===== config.mk =====
export PLATFORM = ihp-sg13g2
export DESIGN_NAME = button_input
export DESIGN_NICKNAME = d
export VERILOG_FILES = /design/src/rtl/button_input_pkg.sv /design/src/rtl/button_debounce.sv /design/src/rtl/button_input.sv
export SDC_FILE = /design/constraint.sdc
export NUM_CORES = 1
export LEC_CHECK = 0
export BUFFER_PORTS_ARGS = -buffer_cell sg13g2_buf_1
export CAP_MARGIN = 30
export CORE_UTILIZATION = 40
export CTS_CLUSTER_DIAMETER = 150
export DETAILED_ROUTE_END_ITERATION = 10
export PLACE_DENSITY_LB_ADDON = 0.15
export SLEW_MARGIN = 40
export SYNTH_ARGS = -nofsm -noshare
export SYNTH_HDL_FRONTEND = slang
export SYNTH_SLANG_ARGS = --single-unit

===== constraint.sdc =====
create_clock -name clk_12mhz -period 1.3 [get_ports clk_12mhz]
set_input_delay 0.195 -clock clk_12mhz [delete_from_list [all_inputs] [get_ports clk_12mhz]]
set_output_delay 0.195 -clock clk_12mhz [all_outputs]
set_load 0.01 [all_outputs]

===== src/rtl/button_input_pkg.sv =====
// Shared definitions for the push-button / DIP-switch input conditioner.
// Event direction encodings, the board clock rate and the event code width helper.
package button_input_pkg;

  localparam logic EVT_PRESS   = 1'b1;
  localparam logic EVT_RELEASE = 1'b0;

  localparam real CLK_12MHZ_FREQUENCY = 12.0e6;

  function automatic int evt_width(input int w);
    return 1 + $clog2(w);
  endfunction

endpackage


===== src/rtl/button_debounce.sv =====
// One debounce channel: the synchronized, polarity-normalized input must disagree with
// the held state for DEBOUNCE_TICKS consecutive ticks before the state flips.
module button_debounce
  import button_input_pkg::*;
#(
  parameter int DEBOUNCE_TICKS = 10
) (
  input  logic clk,
  input  logic rstN,
  input  logic sync_in,
  input  logic tick,
  output logic state_o,
  output logic press_o,
  output logic release_o
);

  localparam int CW = $clog2(DEBOUNCE_TICKS + 1);

  logic [CW-1:0] cnt_q, cnt_d;
  logic          state_q, state_d;
  logic          press_q, press_d;
  logic          release_q, release_d;

  // Counter, state toggle and edge pulses; any agreeing cycle restarts the count.
  always_comb begin
    cnt_d     = cnt_q;
    state_d   = state_q;
    press_d   = 1'b0;
    release_d = 1'b0;
    if (sync_in == state_q) begin
      cnt_d = CW'(0);
    end else if (tick) begin
      if (cnt_q == CW'(DEBOUNCE_TICKS - 1)) begin
        state_d   = ~state_q;
        cnt_d     = CW'(0);
        press_d   = ~state_q;
        release_d = state_q;
      end else begin
        cnt_d = cnt_q + CW'(1);
      end
    end else begin
      cnt_d = cnt_q;
    end
  end

  // Channel state registers.
  always_ff @(posedge clk or negedge rstN) begin
    if (!rstN) begin
      cnt_q     <= CW'(0);
      state_q   <= 1'b0;
      press_q   <= 1'b0;
      release_q <= 1'b0;
    end else begin
      cnt_q     <= cnt_d;
      state_q   <= state_d;
      press_q   <= press_d;
      release_q <= release_d;
    end
  end

  assign state_o   = state_q;
  assign press_o   = press_q;
  assign release_o = release_q;

endmodule


===== src/rtl/button_input.sv =====
// Board button/switch conditioner: 2-flop synchronizers, shared debounce tick,
// per-channel debounce, and a single valid/ready event stream of queued edges.
module button_input
  import button_input_pkg::*;
#(
  parameter int  WIDTH          = 4,
  parameter real CLK_FREQUENCY  = CLK_12MHZ_FREQUENCY,
  parameter real TICK_PERIOD    = 1.0e-3,
  parameter int  DEBOUNCE_TICKS = 10,
  parameter bit  ACTIVE_LOW     = 1'b1,
  parameter bit  USEIOFF        = 1'b1
) (
  input  logic                         clk_12mhz,
  input  logic                         rstN,
  input  logic [WIDTH-1:0]             btn_in,
  output logic [WIDTH-1:0]             btn_state,
  output logic [WIDTH-1:0]             btn_press,
  output logic [WIDTH-1:0]             btn_release,
  output logic                         event_valid,
  input  logic                         event_ready,
  output logic [evt_width(WIDTH)-1:0]  event_code,
  output logic                         event_overflow
);

  localparam int   TICK_CYCLES = int'(CLK_FREQUENCY * TICK_PERIOD);
  localparam int   PW          = (TICK_CYCLES > 1) ? $clog2(TICK_CYCLES) : 1;
  localparam int   EW          = evt_width(WIDTH);
  localparam int   IDXW        = (WIDTH > 1) ? $clog2(WIDTH) : 1;
  localparam logic PIN_IDLE    = ACTIVE_LOW;

  function automatic logic [IDXW-1:0] first_set(input logic [WIDTH-1:0] v);
    first_set = IDXW'(0);
    for (int i = WIDTH - 1; i >= 0; i--) begin
      if (v[i]) begin
        first_set = IDXW'(i);
      end
    end
  endfunction

  function automatic logic [EW-1:0] make_code(input logic dir, input logic [IDXW-1:0] idx);
    make_code         = EW'(idx);
    make_code[EW-1]   = dir;
  endfunction

  logic [PW-1:0]    presc_q, presc_d;
  logic             tick_s;
  logic [WIDTH-1:0] sync1_s, sync2_q, sync_norm_s;

  logic [WIDTH-1:0] pend_press_q, pend_press_d;
  logic [WIDTH-1:0] pend_release_q, pend_release_d;
  logic [WIDTH-1:0] eff_press_s, eff_release_s;
  logic [WIDTH-1:0] clr_press_s, clr_release_s;
  logic [IDXW-1:0]  sel_idx_s;
  logic             load_s;
  logic             event_valid_q, event_valid_d;
  logic [EW-1:0]    event_code_q, event_code_d;
  logic             overflow_q, overflow_d;

  // Debounce sample prescaler.
  always_comb begin
    tick_s = (presc_q == PW'(TICK_CYCLES - 1));
    if (tick_s) begin
      presc_d = PW'(0);
    end else begin
      presc_d = presc_q + PW'(1);
    end
  end

  // First synchronizer stage, optionally packed into the pad register.
  generate
    if (USEIOFF) begin : g_ioff
      (* syn_useioff = 1 *) logic [WIDTH-1:0] sync1_q;
      always_ff @(posedge clk_12mhz or negedge rstN) begin
        if (!rstN) begin
          sync1_q <= {WIDTH{PIN_IDLE}};
        end else begin
          sync1_q <= btn_in;
        end
      end
      assign sync1_s = sync1_q;
    end else begin : g_fabric
      logic [WIDTH-1:0] sync1_q;
      always_ff @(posedge clk_12mhz or negedge rstN) begin
        if (!rstN) begin
          sync1_q <= {WIDTH{PIN_IDLE}};
        end else begin
          sync1_q <= btn_in;
        end
      end
      assign sync1_s = sync1_q;
    end
  endgenerate

  // Polarity normalization: 1 always means pressed from here on.
  always_comb begin
    if (ACTIVE_LOW) begin
      sync_norm_s = ~sync2_q;
    end else begin
      sync_norm_s = sync2_q;
    end
  end

  generate
    for (genvar i = 0; i < WIDTH; i++) begin : g_ch
      button_debounce #(
        .DEBOUNCE_TICKS(DEBOUNCE_TICKS)
      ) u_debounce (
        .clk       (clk_12mhz),
        .rstN      (rstN),
        .sync_in   (sync_norm_s[i]),
        .tick      (tick_s),
        .state_o   (btn_state[i]),
        .press_o   (btn_press[i]),
        .release_o (btn_release[i])
      );
    end
  endgenerate

  // Event selection: fresh pulses bypass the pending bits so an idle stream answers in one cycle.
  always_comb begin
    eff_press_s   = pend_press_q | btn_press;
    eff_release_s = pend_release_q | btn_release;
    load_s        = !event_valid_q || event_ready;
    clr_press_s   = {WIDTH{1'b0}};
    clr_release_s = {WIDTH{1'b0}};
    sel_idx_s     = IDXW'(0);
    event_valid_d = event_valid_q;
    event_code_d  = event_code_q;
    if (load_s) begin
      if (|eff_press_s) begin
        sel_idx_s     = first_set(eff_press_s);
        clr_press_s   = WIDTH'(1) << sel_idx_s;
        event_valid_d = 1'b1;
        event_code_d  = make_code(EVT_PRESS, sel_idx_s);
      end else if (|eff_release_s) begin
        sel_idx_s     = first_set(eff_release_s);
        clr_release_s = WIDTH'(1) << sel_idx_s;
        event_valid_d = 1'b1;
        event_code_d  = make_code(EVT_RELEASE, sel_idx_s);
      end else begin
        event_valid_d = 1'b0;
      end
    end else begin
      event_valid_d = event_valid_q;
    end
    // A pulse landing on a bit being consumed this cycle is a new event and keeps the bit set.
    pend_press_d   = (eff_press_s & ~clr_press_s) | (pend_press_q & btn_press & clr_press_s);
    pend_release_d = (eff_release_s & ~clr_release_s) | (pend_release_q & btn_release & clr_release_s);
    overflow_d     = overflow_q
                   | (|(pend_press_q & btn_press & ~clr_press_s))
                   | (|(pend_release_q & btn_release & ~clr_release_s));
  end

  // Prescaler, second sync stage, pending bits and event register.
  always_ff @(posedge clk_12mhz or negedge rstN) begin
    if (!rstN) begin
      presc_q        <= PW'(0);
      sync2_q        <= {WIDTH{PIN_IDLE}};
      pend_press_q   <= {WIDTH{1'b0}};
      pend_release_q <= {WIDTH{1'b0}};
      event_valid_q  <= 1'b0;
      event_code_q   <= EW'(0);
      overflow_q     <= 1'b0;
    end else begin
      presc_q        <= presc_d;
      sync2_q        <= sync1_s;
      pend_press_q   <= pend_press_d;
      pend_release_q <= pend_release_d;
      event_valid_q  <= event_valid_d;
      event_code_q   <= event_code_d;
      overflow_q     <= overflow_d;
    end
  end

  assign event_valid    = event_valid_q;
  assign event_code     = event_code_q;
  assign event_overflow = overflow_q;

endmodule


### Yosys cells after proc, flatten, opt, wreduce, memory -nomap -nowiden

Index checks and enable logic that the tools add are counted.

| storage, ports and cells | value |
|---|---|
| flip-flop bits (word level) | 63 |
| bits of input ports | 7 |
| output and inout bits | 17 |
| word-level logic and storage cells | 140 |

| operators by class | value |
|---|---|
| $add $sub $neg | 5 |
| equal/unequal tests | 9 |
| shift-type cells | 2 |
| muxes and demuxes | 59 |
| bitwise gates (word level) | 25 |
| reduce and logical (&&, ||, !) cells | 16 |

Operator list:

| operator | number |
|---|---|
| $mux 4 | 17 |
| $and 4x4->4 | 8 |
| $mux 1 | 26 |
| $mux 2 | 13 |
| $add 4x1->4 const B | 4 |
| $eq 4x4->1 const B | 4 |
| $or 4x4->4 | 4 |
| $reduce_or 4->1 | 4 |
| $add 14x1->14 const B | 1 |
| $eq 14x14->1 const B | 1 |
| $mux 14 | 1 |
| $not 4->4 | 3 |
| $reduce_and 3->1 | 4 |
| $reduce_bool 2->1 | 5 |
| $not 1->1 | 8 |
| $shl 1x2->4 const A | 2 |
| $mux 3 | 2 |
| $eq 1x1->1 | 4 |
| $or 1x1->1 | 2 |
| $reduce_and 2->1 | 1 |
| $logic_not 1->1 | 1 |
| $logic_or 1x1->1 | 1 |

### Depth between registers and ports, before layout

Gate-level depths: netlist of run 1.

| logic depth | value |
|---|---|
| depth in word-level cells | 16 |
| mapped depth | 7 |
| depth with buffers taken out | 5 |

### Modules after synthesis

Synthesis of run 1 repeated with hierarchy kept, for this count alone.

| unflattened totals | value |
|---|---|
| cell total of the unflattened synthesis | 289 |
| area total of the unflattened synthesis | 5352.4 um2 |

By module, submodules not included:

| module | times used | cells each | area an instance (um2) | seq. area each (um2) |
|---|---|---|---|---|
| button_input | 1 | 165 | 2957.4 | 1714.6 |
| button_debounce | 4 | 31 | 598.8 | 342.9 |

### Least setup slack after synthesis of run 1

OpenSTA, ideal clock, no wires.

| timing | value |
|---|---|
| kind | flip-flop to flip-flop |
| start | reg presc_q[12] |
| end | reg g_ch[2].u_debounce.cnt_q[3] |
| library setup time | 0.135 ns |
| arrival time | 1.118 ns |
| required time | 1.165 ns |
| path slack | 0.047 ns |
| stages on the path, launching flop included | 6 |
| buffers on the path | 0 |
| period minus slack after synthesis | 1.253 ns |
| cell sequence | dfrbpq_1 -> nand2b_2 -> nor4_2 -> nand4_1 -> mux2_1 -> nor4_2 |

| between the ends | value |
|---|---|
| word-level cells in the longest chain between the ends | 2 |

RTL lines:

| item | RTL line | text |
|---|---|---|
| from (decl) | button_input.sv:45 | `logic [PW-1:0] presc_q, presc_d;` |
| from (signal assigned) | button_input.sv:165 | `presc_q <= presc_d;` |
| $eq 14x14->1 | button_input.sv:61 | `tick_s = (presc_q == PW'(TICK_CYCLES - 1));` |
| $reduce_bool 2->1 (no line) | - |  |
| to (signal assigned) | button_debounce.sv:54 | `cnt_q <= cnt_d;` |
| to (decl) | button_debounce.sv:19 | `logic [CW-1:0] cnt_q, cnt_d;` |

No other way between the ends.
A chain may end at the register's enable or synchronous reset.

### Worst setup path in the final report of run 1

| timing | value |
|---|---|
| start | reg presc_q[10] |
| end | reg g_ch[1].u_debounce.cnt_q[3] |

| between the ends | value |
|---|---|
| word-level cells in the longest chain between the ends | 2 |

RTL lines:

| item | RTL line |
|---|---|
| $eq 14x14->1 | button_input.sv:61 |
| $reduce_bool 2->1 (no line) | - |
| to (signal assigned) | button_debounce.sv:54 |
| to (decl) | button_debounce.sv:19 |

No other way between the ends.

==> results of run 1 <==
-- cells in the mapped netlist, types with 2 or more instances --
master	instances	area share, %
nand3_1	12	2.0
and2_1	6	1.0
nand4_1	14	2.8
nor2_1	23	3.1
nor4_2	4	1.6
mux2_1	4	1.3
or2_1	2	0.33
nand2b_1	7	1.2
and3_1	4	0.94
o21ai_1	19	3.2
dfrbpq_1	63	57
nor3_1	21	3.5
xor2_1	5	1.3
buf_1	13	1.7
inv_1	26	2.6
a21oi_1	18	3.0
xnor2_1	16	4.3
nor4_1	7	1.4
nand2_1	31	4.1
or3_1	6	1.4
a21o_1	3	0.70
-- power by group --
group	switching (mW)	internal [mW]
Combinational	0.0389	0.0238
Sequential	0.00545	2.62
Clock	0.509	0.927
Total	0.554	3.57
-- worst register-to-register path, delay by kind of cell (launching register included) --
family / cells / stage delay [ns]
simple gates: 4 / 0.57
flops: 1 / 0.20
mux: 1 / 0.16
buf+inv: 1 / 0.14
-- kinds of logic after synthesis --
| group | after synthesis | synth area share (%) |
|---|---|---|
| buffers and inverters | 40 | 4.51 |
| AOI/OAI and AO/OA | 41 | 7.15 |
| and+or+nand+nor | 142 | 24.5 |
| xor gates and xnor gates | 21 | 5.62 |
| muxes | 4 | 1.34 |
| DFF | 63 | 56.9 |
-- per-layer routing --
metal	GRT usage, %	vias up
Metal2	14.2	1042
Metal5	0	-
Metal4	0	2
Metal3	8.33	28
Metal1	-	1269
-- registers in the layout (all words and copies together) (netlist names), 3 cells and up --
name	cells
pend_press_q	4
g_ch.u_debounce.press_o	4
sync2_q	4
pend_release_q	4
g_ch.u_debounce.release_o	4
g_ioff.sync1_q	4
g_ch.u_debounce.cnt_q	16
event_code	3
g_ch.u_debounce.state_o	4
presc_q	14
-- through the flow --
| step | hold WS, ns | power (mW) | utilization [%] | std cells |
|---|---|---|---|---|
| 4_1_cts | 0.101 | 4.16 | 47.2 | 375 |
| 3_5_place_dp | 0.185 | 2.70 | 43.7 | 353 |
| 3_3_place_gp | 0.185 | 2.70 | 43.7 | 353 |
| 6_report | 0.106 | 4.12 | 48.4 | 390 |
| 5_1_grt | 0.0931 | 4.25 | 48.4 | 390 |
| 2_1_floorplan | 0.184 | 2.66 | - | 311 |
-- final timing paths --
path	depth (start not counted)	slack, ns	to
setup / recovery	6	0.08	g_ch[1].u_debounce.cnt_q[3]$_DFFE_PN0P_
hold / removal	1	0.11	g_ch[2].u_debounce.state_o$_DFFE_PN0P_
max in group asynchronous	3	0.79	g_ioff.sync1_q[3]$_DFF_PN1_
min in group clk_12mhz	4	0.16	event_code[2]$_DFFE_PN0P_
hold reg to reg	0	0.19	sync2_q[3]$_DFF_PN1_
setup reg to reg	6	0.08	g_ch[1].u_debounce.cnt_q[3]$_DFFE_PN0P_
-- repair_timing --
action                                  4_1_cts  5_1_grt
setup buffers                                 0       15
endpoints found under the hold margin         4        0
endpoints found under the setup margin        0       32
hold buffers                                  4        0
resized for setup                             0        6
-- final cells by class --
| type | count | area (µm²) |
|---|---|---|
| Fill cell | 794 | 6800 |
| Clock inverter | 1 | 5.44 |
| Inverter | 26 | 142 |
| Multi-Input combinational cell | 208 | 2110 |
| Sequential cell | 63 | 3090 |
| Clock buffer | 17 | 392 |
| Timing Repair Buffer | 75 | 635 |
==> summary.md, run 1 <==
The flow ran to the end, but the final reports show violations. The checks that failed: fanout limit. The class of the tightest hold or removal check is primary input to asynchronous set/reset pin.

The die covers 0.0229 mm². The first routing iteration left 109 violations. The critical path startpoint category was a flip-flop. The synthesized netlist occupies a cell area of 0.00543 mm². The longest clock path from root to sink contains 2 buffers. In this run the remaining antenna-violating nets after routing total 0. Detailed placement finished with a half-perimeter wire length of 6280 µm. The largest net degree at the start of global routing was 17.

The floorplan step set the die height to 151 µm. The total number of nets in the final design was 398. The root cell of the clock tree was buf_4.

The kind of cell with the highest combined delay along the critical path is simple AND/OR/NAND/NOR gates. The run gives 14,600 µm as the wire length of the first global-routing pass. For this design, the slowest cell found on the critical path is dfrbpq_2. During tapcell insertion the tool placed 0 well taps. The layout-stage area growth over the synthesis result is 17.4%.

In the post-route analysis, the smallest setup slack over all paths is 0.0817 ns. The count of final max-slew check failures was 0; the data arrival time at the worst-slack endpoint was 1.41 ns. The aggregate negative setup slack was 0 ns.

The final layout contains routed wiring with a total length of 8380 µm. The run gives 4 as the H-tree level count. The Metal2 routed wirelength after detailed routing is 4610 µm, and the count of standard-cell rows is 30. The post-route netlist has 10.5% of its cells at a drive strength greater than 1.

The most common library cell in the layout ignoring fill and taps is dfrbpq_1. The run gives 0.466 as the placer's final routability congestion estimate. For this design the static power due to leakage is 449 nW.

Summed over all layers, the global routing overflow is 0. For this configuration, the core starts out at a cell density of 41.2%. After technology mapping, the gate count stands at 311. The worst pin sits at a relative slew slack of 89.6%. TritonCTS built the clock tree.

The worst setup path is captured at a flip-flop. After detailed routing, the number of remaining DRC violations is 0. The number of buffers inserted by port buffering is 23, and the portion of the clock cycle consumed by the worst path in the final layout is 93.7%. The signal on the critical path passes through nand3_1 -> nor4_2 -> buf_2 -> nand4_1 -> mux2_1 -> nor4_1. The number of antenna diodes in the final layout is 0.

For the area of the core, the log shows 0.0132 mm². Top layer used by detailed routing: Metal5. The delay of the slowest cell on the worst path is 0.20 ns, and the maximum clock frequency is 0.821 GHz. Tracing the worst setup path back leads to its startpoint at presc_q[10]$_DFF_PN0_. The largest fanout on the critical path is 5, and the number of warnings issued by yosys is 1.

The final-report hold violation count was 0; the Metal3 routed wirelength was 3640 µm. STA puts the critical path data required time at 1.49 ns. The net count after synthesis was 318. Across the routed clock network, the largest skew measured is 0.00407 ns. The routed design uses 113 µm of Metal4 wire.

The total cell area at the placement stage is 0.00575 mm². The tools report the initial antenna violation count as 0. The tools report the launching point of the worst reg2reg path as presc_q[10]$_DFF_PN0_.

The number of max-fanout violations in the final report is 1, and the total iterations of the first detailed-routing run is 4. Sequential cells were found to cover 56.9% of the synthesized design area. The final critical-path required period was 1.22 ns; the power density of the placed cells was 647 mW/mm². After synthesis, the mean cell area works out to 17.4 µm². The synthesized netlist contains 28 unique library cells. Across the run, the number of max-cap violations was 0. By startpoint and endpoint, the worst setup path is classified as flip-flop to flip-flop. The finished cells cover 0.00637 mm².

The die is 151 µm wide. During I/O placement, the number of pins put on the boundary was 24. After detailed routing, the average wire length per cell comes to 21.5 µm.

The tools report the setup violation total in the final timing report as 0. Across the VDD grid, the largest voltage drop is 5660 µV. The TritonCTS buffer count was 17. In the layout the commonest cells are 60 x dfrbpq_1, 58 x buf_1, 31 x nand2_1.

The count of state elements after synthesis came out at 63. The via count of the first global-routing pass is 2,465. The via count was 2,341; the via density per instance was 6.00. The worst-skew pair later-pin latency is 0.33 ns. After clock tree synthesis, the clock-pin slew on the worst setup and hold paths is 0.03 ns. For the pin with the worst max-slew slack, the measured transition is 0.260 ns.

Timing analysis after detailed placement gives a worst setup slack of 0.00855 ns. The count of buffering cells on the critical path with inverters included was 1; the clock net sink count was 63. Global routing consumed, over all layers together, 5.45% of the routing resources. The most used flip-flop cell after synthesis is dfrbpq_1.
(Power assumes the default switching activity.)
==> run 2: changes to the inputs <==
--- a/config.mk
+++ b/config.mk
@@ -5,12 +5,15 @@
 export SDC_FILE = /design/constraint.sdc
 export NUM_CORES = 1
 export LEC_CHECK = 0
+export ABC_CLOCK_PERIOD_IN_PS = 1300
 export BUFFER_PORTS_ARGS = -buffer_cell sg13g2_buf_1
 export CAP_MARGIN = 30
+export CORE_MARGIN = 24
 export CORE_UTILIZATION = 40
 export CTS_CLUSTER_DIAMETER = 150
 export DETAILED_ROUTE_END_ITERATION = 10
 export PLACE_DENSITY_LB_ADDON = 0.15
+export RECOVER_POWER = 50
 export SLEW_MARGIN = 40
 export SYNTH_ARGS = -nofsm -noshare
 export SYNTH_HDL_FRONTEND = slang
==> summary.md, run 2 (synthesis results as in run 1) <==
The flow ran to the end, but the final reports show violations. The final reports fail on fanout limit. For the internal power of the cells, the log shows 3.56 mW (about the same).

The height of the die works out to 164 µm (+8.6%). The power density of the placed cells came out at 651 mW/mm² (+0.65%). The tap cell count came out at 0 (unchanged). The root cell of the clock tree was buf_4. The maximum clock frequency was 0.822 GHz (+0.20%); the via density per instance was 6.02 (+0.34%). The switching power as a share of total power was 13.8% (+0.41 points); the HPWL after detailed placement was 6400 µm (+1.9%). The tools report the routed wire length as 8420 µm (+0.49%). The run gives 35.2% (+0.3 points) as the power share of the clock group. The tools report the relative contribution of sequential cells to total power as 63.3% (-0.3 points). The tools report the largest net degree at the start of global routing as 17 (unchanged). The final critical-path required period came out at 1.22 ns (-0.00248 ns).

Among cell families on the critical path, the largest total delay comes from simple AND/OR/NAND/NOR gates. Count of buffering cells on the critical path with inverters included: 1 (unchanged). The portion of total power attributed to combinational logic was 1.5% (about the same); the minimum hold slack was 0.174 ns (+0.0683 ns).

The data arrival time at the worst-slack endpoint is 1.41 ns (about the same). Most common library cell in the layout ignoring fill and taps: buf_1. The number of max-fanout violations in the final report was 1 (unchanged). The total iterations of the first detailed-routing run came out at 4 (unchanged). Traced cell by cell, the critical path runs through nand3_1 -> nor4_2 -> buf_1 -> nand4_1 -> mux2_1 -> nor4_1.

The run gives 0.00581 mm² (+0.95%) as the total cell area at the placement stage. Setup repair after global routing could not meet its margin everywhere. The residual antenna-violating net count after detailed routing was 0 (unchanged); the transition at the pin with the smallest max-transition slack was 0.257 ns (-0.00218 ns). The register with the most flip-flops was g_ch.u_debounce.cnt_q.

Clock net sink count: 63 (unchanged). The delay of the slowest cell on the worst path was 0.22 ns (+0.02 ns). The run gives 24 (unchanged) as the count of boundary I/O pins. The fraction of the core area covered by cells at the end of the flow was 48.3% (-0.11 points).

Worst setup path startpoint: presc_q[9]$_DFF_PN0_. The total power consumption of the routed design is 4.14 mW (+0.42%). Final antenna diode count: 0 (unchanged). The starting DRC count in detailed routing was 107 (-1.8%); the clock-pin transition on the worst setup and hold timing paths was 0.03 ns (about the same). In the layout the commonest cells are 62 x buf_1, 60 x dfrbpq_1, 31 x nand2_1. The run gives 13,800 µm (-4.9%) as the wire length of the first global-routing pass. The global routing usage on Metal4 came out at 0% (unchanged). The fraction of layout instances using a drive strength above 1 was 9.02% (-1.5 points). STA classifies the critical path endpoint as a flip-flop. The routed wire length per instance was 21.7 µm (+1.0%). The worst hold path begins at event_ready. The count of standard-cell rows is 30 (unchanged).

The run gives 7.06% (-1.3 points) as the global-route track usage on Metal3. Die span in x: 164 µm (+8.6%). The tools report the launching point of the worst reg2reg path as presc_q[9]$_DFF_PN0_. For the leakage power of the design, the log shows 457 nW (+1.7%). The run gives 774 (-2.5%) as the layout filler cell count. The placer's final routability congestion estimate is 0.462 (-0.90%), and the number of buffers inserted by port buffering is 23 (unchanged). The area of the core came out at 0.0132 mm² (unchanged). For the H-tree level count, the log shows 4 (unchanged). The layout-stage area growth over the synthesis result is 17.2%, and the peak ir drop on the vdd network is 7100 µV (+25%).

The tools report the via count of the first global-routing pass as 2,355 (-4.5%). The global routing usage on Metal2 was 11.5% (-2.7 points); the setup violation total in the final timing report was 0 (unchanged). The number of max-capacitance violations reported is 0 (unchanged). The portion of the clock cycle consumed by the worst path in the final layout was 93.5% (-0.19 points). The worst hold path belongs to the class primary input to flip-flop. The run gives 17 (unchanged) as the TritonCTS buffer count. Number of flip-flops under the largest register name: 16 (unchanged). The largest registers in the layout are g_ch.u_debounce.cnt_q: 16 flops, presc_q: 14 flops. The library cell contributing the largest single delay on the critical path is nor4_2. Critical path startpoint category: a flip-flop. The logs give 41.2% (unchanged) for the initial core utilization and 1.49 ns (about the same) for the required arrival time at the worst endpoint.

The tools report the net switching power of the design as 573 µW (+3.5%). The run gives 0 (unchanged) as the count of final max-slew check failures. The run gives 0.0271 mm² (+18%) as the die area.

TritonCTS built the clock tree. Largest fanout on the critical path: 4 (-1). The critical path is of the flip-flop to flip-flop type.

The logs give 0 (unchanged) for the final-report hold violation count and 0 (unchanged) for the final routed DRC violation total. The tightest slew margin relative to the limit was 89.7% (about the same). The total routing usage reported by global routing is 4.52% (-0.93 points). The initial antenna violation count was 0 (unchanged); the largest buffer count on any clock path was 2 (unchanged). The run gives 2,337 (-0.17%) as the via count.

The logs give 396 (-0.50%) for the total number of nets in the final design and 0.33 ns (about the same) for the worst-skew pair later-pin latency. The run gives 0.00498 ns (+0.000903 ns) as the post-route clock skew. The highest-utilization routing layer at the global route stage was Metal2. Remaining global-route overflow: 0 (unchanged). The final standard cell area without fillers came out at 0.00636 mm² (-0.23%).
==> run 2: cell count changes in the layout (fill, tap and decap cells not counted), sizes merged <==
cell / delta
buf: -3
dlygate4sd2: +1
==> run 2: per-stage QoR <==
stage / setup TNS (ns) / setup slack (ns) / cells
6_report: 0 / 0.0842 / 388
5_1_grt: -0.0281 / -0.00864 / 388
4_1_cts: 0 / 0.0166 / 381
3_5_place_dp: 0 / 0.0291 / 359
3_3_place_gp: 0 / 0.0571 / 358
2_1_floorplan: 0 / 0.0470 / 311
==> run 2: layout make-up <==
type	count	area [µm²]	share of cell area, %
clock inverter	1	5.44	0.0856
clock buffer	17	392	6.16
sequential	63	3090	48.6
timing repair buffer	73	610	9.59
inverter	26	142	2.23
multi-input combinational	208	2120	33.3
==> run 2: final timing paths <==
path / slack [ns] / depth (start not counted) / endpoint
max: 0.08 / 6 / g_ch[3].u_debounce.cnt_q[3]$_DFFE_PN0P_
min: 0.17 / 4 / event_code[2]$_DFFE_PN0P_
max reg2reg: 0.08 / 6 / g_ch[3].u_debounce.cnt_q[3]$_DFFE_PN0P_
min reg2reg: 0.19 / 0 / sync2_q[2]$_DFF_PN1_
max in group asynchronous: 0.40 / 4 / g_ch[1].u_debounce.release_o$_DFF_PN0_
min in group asynchronous: 0.18 / 1 / g_ch[2].u_debounce.cnt_q[2]$_DFFE_PN0P_
==> run 2: worst register-to-register path, stage delays in order, from the launching register on <==
cell      delay (ns)
dfrbpq_2        0.19
nand3_1         0.10
nor4_2          0.22
buf_1           0.12
nand4_1         0.16
mux2_1          0.17
nor4_1          0.13
==> run 2: timing repair <==
item / CTS / global route
setup endpoints to repair: 0 / 25
endpoints found under the hold margin: 4 / 0
gates resized for setup: 0 / 7
hold buffers: 4 / 0
setup buffers: 0 / 7
==> run 2: metal layers <==
metal | vias up | routed length, µm | share of wire (%)
Metal4 | 0 | 86 | 1.0
Metal5 | - | 0 | 0
Metal2 | 1037 | 4670 | 55
Metal3 | 30 | 3660 | 44
Metal1 | 1270 | - | -
==> run 2: power by group through the flow <==
stage	Clock [mW]	Combinational [mW]	Sequential [mW]
finish	1.46	0.0619	2.62
global route	1.58	0.0706	2.62
CTS	1.49	0.0690	2.62
detailed placement	0	0.0618	2.64
global placement	0	0.0608	2.64
floorplan	0	0.0107	2.65
